==> src/rtl/bcd7_scan_driver.sv <==
// Time-multiplexed BCD-to-7-segment scan driver with ghost blanking, frame-boundary
// display update via a valid/ready load port, and leading-zero suppression.
// Define BCD7_SCAN_HEX_DIGITS_EN to decode values 10..15 as A,b,C,d,E,F instead of blank.
module bcd7_scan_driver #(
  parameter int NUM_DIGITS = 4,
  parameter int SCAN_DIV   = 1000,
  parameter int BLANK_CYC  = 2
) (
  input  logic                    clk,
  input  logic                    rst,
  input  logic                    load_valid,
  output logic                    load_ready,
  input  logic [4*NUM_DIGITS-1:0] load_data,
  input  logic [NUM_DIGITS-1:0]   load_dp,
  input  logic                    lz_en,
  output logic [6:0]              seg,
  output logic                    dp,
  output logic [NUM_DIGITS-1:0]   an,
  output logic                    frame_done
);

  localparam int MAX_CYC = (SCAN_DIV > BLANK_CYC) ? SCAN_DIV : BLANK_CYC;
  localparam int CNT_W   = (MAX_CYC > 1) ? $clog2(MAX_CYC) : 1;
  localparam int IDX_W   = (NUM_DIGITS > 1) ? $clog2(NUM_DIGITS) : 1;
  localparam logic [CNT_W-1:0] BLANK_LAST = CNT_W'(BLANK_CYC - 1);
  localparam logic [CNT_W-1:0] DRIVE_LAST = CNT_W'(SCAN_DIV - 1);
  localparam logic [IDX_W-1:0] IDX_LAST   = IDX_W'(NUM_DIGITS - 1);

  typedef enum logic {ST_BLANK, ST_DRIVE} state_t;

  state_t                  state_q, state_d;
  logic [CNT_W-1:0]        cnt_q, cnt_d;
  logic [IDX_W-1:0]        idx_q, idx_d;
  logic [4*NUM_DIGITS-1:0] disp_data_q, disp_data_d;
  logic [NUM_DIGITS-1:0]   disp_dp_q, disp_dp_d;
  logic [4*NUM_DIGITS-1:0] pend_data_q, pend_data_d;
  logic [NUM_DIGITS-1:0]   pend_dp_q, pend_dp_d;
  logic                    pend_full_q, pend_full_d;
  logic [6:0]              seg_q, seg_d;
  logic                    dp_q, dp_d;
  logic [NUM_DIGITS-1:0]   an_q, an_d;
  logic                    frame_done_q, frame_done_d;
  logic                    boundary;
  logic                    load_fire;
  logic [3:0]              digit_val;

  function automatic logic [6:0] seg_decode(input logic [3:0] v);
    case (v)
      4'd0:    seg_decode = 7'h3F;
      4'd1:    seg_decode = 7'h06;
      4'd2:    seg_decode = 7'h5B;
      4'd3:    seg_decode = 7'h4F;
      4'd4:    seg_decode = 7'h66;
      4'd5:    seg_decode = 7'h6D;
      4'd6:    seg_decode = 7'h7D;
      4'd7:    seg_decode = 7'h07;
      4'd8:    seg_decode = 7'h7F;
      4'd9:    seg_decode = 7'h6F;
`ifdef BCD7_SCAN_HEX_DIGITS_EN
      4'd10:   seg_decode = 7'h77;
      4'd11:   seg_decode = 7'h7C;
      4'd12:   seg_decode = 7'h39;
      4'd13:   seg_decode = 7'h5E;
      4'd14:   seg_decode = 7'h79;
      default: seg_decode = 7'h71;
`else
      default: seg_decode = 7'h00;
`endif
    endcase
  endfunction

  // True when digit k and every more-significant digit are zero; digit 0 never qualifies.
  function automatic logic lz_blank(input logic [4*NUM_DIGITS-1:0] data,
                                    input logic [IDX_W-1:0] k);
    logic nonzero;
    nonzero = 1'b0;
    for (int j = 0; j < NUM_DIGITS; j++) begin
      if (j >= int'(k) && data[4*j +: 4] != 4'd0) nonzero = 1'b1;
    end
    lz_blank = (k != '0) && !nonzero;
  endfunction

  assign load_fire = load_valid && !pend_full_q;
  assign digit_val = disp_data_q[4*idx_d +: 4];

  always_comb begin
    state_d      = state_q;
    cnt_d        = cnt_q + CNT_W'(1);
    idx_d        = idx_q;
    boundary     = 1'b0;
    case (state_q)
      ST_BLANK: begin
        if (cnt_q == BLANK_LAST) begin
          state_d = ST_DRIVE;
          cnt_d   = '0;
        end
      end
      default: begin
        if (cnt_q == DRIVE_LAST) begin
          state_d = ST_BLANK;
          cnt_d   = '0;
          if (idx_q == IDX_LAST) begin
            idx_d    = '0;
            boundary = 1'b1;
          end else begin
            idx_d = idx_q + IDX_W'(1);
          end
        end
      end
    endcase

    // Display only swaps at the frame boundary so a frame is never torn.
    pend_full_d = pend_full_q;
    disp_data_d = disp_data_q;
    disp_dp_d   = disp_dp_q;
    if (boundary && pend_full_q) begin
      disp_data_d = pend_data_q;
      disp_dp_d   = pend_dp_q;
      pend_full_d = 1'b0;
    end
    if (load_fire) pend_full_d = 1'b1;
    pend_data_d = load_fire ? load_data : pend_data_q;
    pend_dp_d   = load_fire ? load_dp : pend_dp_q;

    seg_d        = 7'h00;
    dp_d         = 1'b0;
    an_d         = '0;
    frame_done_d = boundary;
    if (state_d == ST_DRIVE) begin
      an_d  = NUM_DIGITS'(1) << idx_d;
      dp_d  = disp_dp_q[idx_d];
      seg_d = (lz_en && lz_blank(disp_data_q, idx_d)) ? 7'h00 : seg_decode(digit_val);
    end
  end

  always_ff @(posedge clk or posedge rst) begin
    if (rst) begin
      state_q      <= ST_BLANK;
      cnt_q        <= '0;
      idx_q        <= '0;
      disp_data_q  <= '0;
      disp_dp_q    <= '0;
      pend_full_q  <= 1'b0;
      seg_q        <= 7'h00;
      dp_q         <= 1'b0;
      an_q         <= '0;
      frame_done_q <= 1'b0;
    end else begin
      state_q      <= state_d;
      cnt_q        <= cnt_d;
      idx_q        <= idx_d;
      disp_data_q  <= disp_data_d;
      disp_dp_q    <= disp_dp_d;
      pend_full_q  <= pend_full_d;
      seg_q        <= seg_d;
      dp_q         <= dp_d;
      an_q         <= an_d;
      frame_done_q <= frame_done_d;
    end
  end

  // Pending payload is qualified by pend_full, so it needs no reset.
  always_ff @(posedge clk) begin
    pend_data_q <= pend_data_d;
    pend_dp_q   <= pend_dp_d;
  end

  assign load_ready = !pend_full_q;
  assign seg        = seg_q;
  assign dp         = dp_q;
  assign an         = an_q;
  assign frame_done = frame_done_q;

endmodule

==> config.mk <==
export PLATFORM = ihp-sg13g2
export DESIGN_NAME = bcd7_scan_driver
export DESIGN_NICKNAME = d
export VERILOG_FILES = /design/src/rtl/bcd7_scan_driver.sv
export SDC_FILE = /design/constraint.sdc
export NUM_CORES = 1
export LEC_CHECK = 0
export CAP_MARGIN = 20
export CORE_MARGIN = 24
export CORE_UTILIZATION = 51
export CTS_CLUSTER_DIAMETER = 50
export DETAILED_ROUTE_END_ITERATION = 10
export DONT_BUFFER_PORTS = 1
export PLACE_DENSITY = 0.69
export SETUP_SLACK_MARGIN = 0.2
export SLEW_MARGIN = 10
export SYNTH_ARGS = -nofsm -noshare
export SYNTH_HDL_FRONTEND = slang
export SYNTH_SLANG_ARGS = --single-unit
==> constraint.sdc <==
create_clock -name clk -period 1.9 [get_ports clk]
set_input_delay 0.19 -clock clk [delete_from_list [all_inputs] [get_ports clk]]
set_output_delay 0.19 -clock clk [all_outputs]
set_load 0.05 [all_outputs]
==> results.ini <==
[clock_network]
clk_transition_reported_paths_ps = 30
cts.htree.levels = 4
cts.sinks = 67
numCtsBuffers = 17
cts_buffer_depth = 2
worstSkewPairLatency_ps = 330
cts-root-buf = sg13g2_buf_4
tritoncts = built

[final_layout]
final_layout_size_suffix_gt1_frac = 0.0987
syn_to_final_growth_pct = 16.5
final_cell_mix = 67 x sg13g2_dfrbpq_1, 42 x sg13g2_mux2_1, 27 x sg13g2_buf_1
layout.area.seq_mm2 = 0.00328
diodes = 0
nFillCells = 560
final_common_cell = sg13g2_dfrbpq_1
multi_input_area_mm2 = 0.00249
num-nets-final = 398

[worst_setup_path]
endpoint_kind = flip-flop
timing.reg2reg.setup_slack_ps = 300
critPathArrivalTime_ps = 1790
crit_type = reg -> reg
cp.required_ps = 2090
critical_path.max_fanout = 7
critPathLaunchType = flip-flop

[power_and_ir_drop]
vdd_drop_max_v = 0.00470
fin_total_pwr_mw = 3.07
leakage_nw = 329
powerDensity_mw_per_mm2 = 438

[detailed_routing]
vias_per_inst = 6.28
drtPass1Iterations = 4
detail_route.wirelength.metal2_um = 5060
route.metal4.wl_um = 362
detailedRoute.firstIterationViolations = 191
routed.top_layer = Metal4
total_via_count_in_the_routed_design = 2418
post_detailed_route_wirelength_per_cell_um = 25.1
route.detailed.drc = 0
wirelength_um = 9650
detailroute.wirelength.metal3_um = 4230
drtAntennaViolNets = 0

[job]
max_cap_viol_count = 0

[sta]
setup_total_negative_slack_ps = 0
slew_violations = 0
period_share = 0.841
clock-skew-final_ps = 2.43
report.final.hold_viol_count = 0
tightestPinTransition_ps = 282
grt_setup_unrepaired = no
setup_viol = 0
drv_fanout = 1
max_slew_margin = 0.888
layout_min_cycle_time_ps = 1600
clock.fmax_mhz = 625

[floorplanning]
die_outline_width_um = 157
floorplan.tapcells = 0
io_pins = 38
floorplan.rows = 28
die_y_um = 157
start_util = 0.523
core_mm2 = 0.0115
die_area_mm2 = 0.0245

[logic_synthesis]
main_flop_type_after_synthesis = sg13g2_dfrbpq_1
yosys_register_bits = 67
synth-seq-area-share = 0.546
synth-warning-count = 1
yosys-top-cells-area = sg13g2_dfrbpq_1 55%, sg13g2_mux2_1 13%, sg13g2_nand2_1 3.0%
mean_cell_area_of_the_mapped_netlist_um2 = 20.0
syn-cell-area_mm2 = 0.00601
synth.top_cell.area_share = 0.546
synth.largest_area_cell = sg13g2_dfrbpq_1
yosysUniqueCellTypes = 36
number_of_cells_produced_by_synthesis = 300

[global_route]
number_of_antenna_violations_at_the_first_check_in_global_routing = 0
grt_start_max_net_pins = 17
grt_pass1_wl_um = 15900
grt.overflow.total = 0
via_count_of_the_first_global_routing_pass = 2569
track_usage = 0.0588

[run_status]
status = finished, violations left
violations = max-fanout violations

[placed_design]
place_hpwl_um = 7190
io_buffer_count = 0
routabilityCongestion = 0.481

[min_path]
hold_path_class = in -> async

## layout make-up
type | count | area share
tie cells | 20 | 0.0207
repair buffers | 49 | 0.0791
clock inverters | 13 | 0.0101
inverters | 11 | 0.00907
flip-flops and latches | 67 | 0.469
clock buffers | 17 | 0.0560
multi-input cells | 208 | 0.356
## flip-flops by register name (all words and copies together) (netlist names)
name	cells
pend_dp_q	4
pend_full_q	1
idx_q	2
disp_data_q	16
disp_dp_q	4
cnt_q	10
dp	1
an	4
frame_done	1
state_q	1
seg	7
pend_data_q	16
## synth_stat cells, drive strengths merged (3+ instances only)
cell and count:
and3 4, a21oi 13, and2 5, xnor2 9
or4 3, nor2 21, o21ai 13, nand3 6
buf 13, inv 11, and4 6, nand2 26
dfrbpq 67, nor3 15, mux2 42, nor2b 4
nor4 11, a21o 5, a22oi 5, or2 3
a221oi 10
## path summary, 6_finish.rpt
path	end	startpoint	cells past startpoint
setup reg to reg	seg[5]$_DFF_PP0_	cnt_q[0]$_DFF_PP0_	7
setup / recovery	seg[5]$_DFF_PP0_	cnt_q[0]$_DFF_PP0_	7
hold / removal	dp$_DFF_PP0_	rst	1
min in group clk	pend_data_q[11]$_DFFE_PP_	load_valid	2
max in group asynchronous	seg[6]$_DFF_PP0_	rst	3
hold reg to reg	cnt_q[0]$_DFF_PP0_	cnt_q[0]$_DFF_PP0_	1
## where the power goes
group	internal [mW]	switching, mW
Combinational	0.0501	0.0267
Sequential	1.93	0.0177
Clock	0.654	0.390
Total	2.63	0.435
## worst max-delay path: stages, from the launching register on
cell	delay (ps)
sg13g2_dfrbpq_1	220
sg13g2_and3_2	190
sg13g2_and4_2	230
sg13g2_a221oi_1	160
sg13g2_nor4_2	260
sg13g2_and2_1	170
sg13g2_o21ai_1	80
sg13g2_a221oi_1	140
## repair_timing
action | in CTS | in global routing
hold endpoints to repair | 21 | 0
hold buffers | 21 | 0
gates resized for setup | 0 | 8
endpoints found under the setup margin | 0 | 28
setup buffers | 0 | 4
## metrics by stage
stage,instances,utilization,hold slack [ps],setup WS (ps),cell area (um2)
after global routing,385,0.610,99.6,203,7000
after floorplan,319,-,267,444,6150
after detailed placement,330,0.534,293,236,6130
after CTS,381,0.604,109,219,6940
after global placement,330,0.534,279,264,6130
final,385,0.610,110,301,7000
## per-layer routing
layer,vias up,GRT usage
Metal3,71,0.0907
Metal4,0,0.00150
Metal1,1278,-
Metal2,1069,0.150
Metal5,-,0
## kinds of logic (layout without fill, tap and decap cells)
group,after synthesis,in the layout,share of synthesized area
buffers and inverters,24,90,0.0420
XOR/XNOR,11,11,0.0266
other,1,20,0.00121
multiplexers,42,42,0.127
AO/OA/AOI/OAI,46,46,0.0830
flip-flops,67,67,0.546
AND/OR/NAND/NOR,109,109,0.174
No activity file was read; power rests on OpenSTA's default activity.
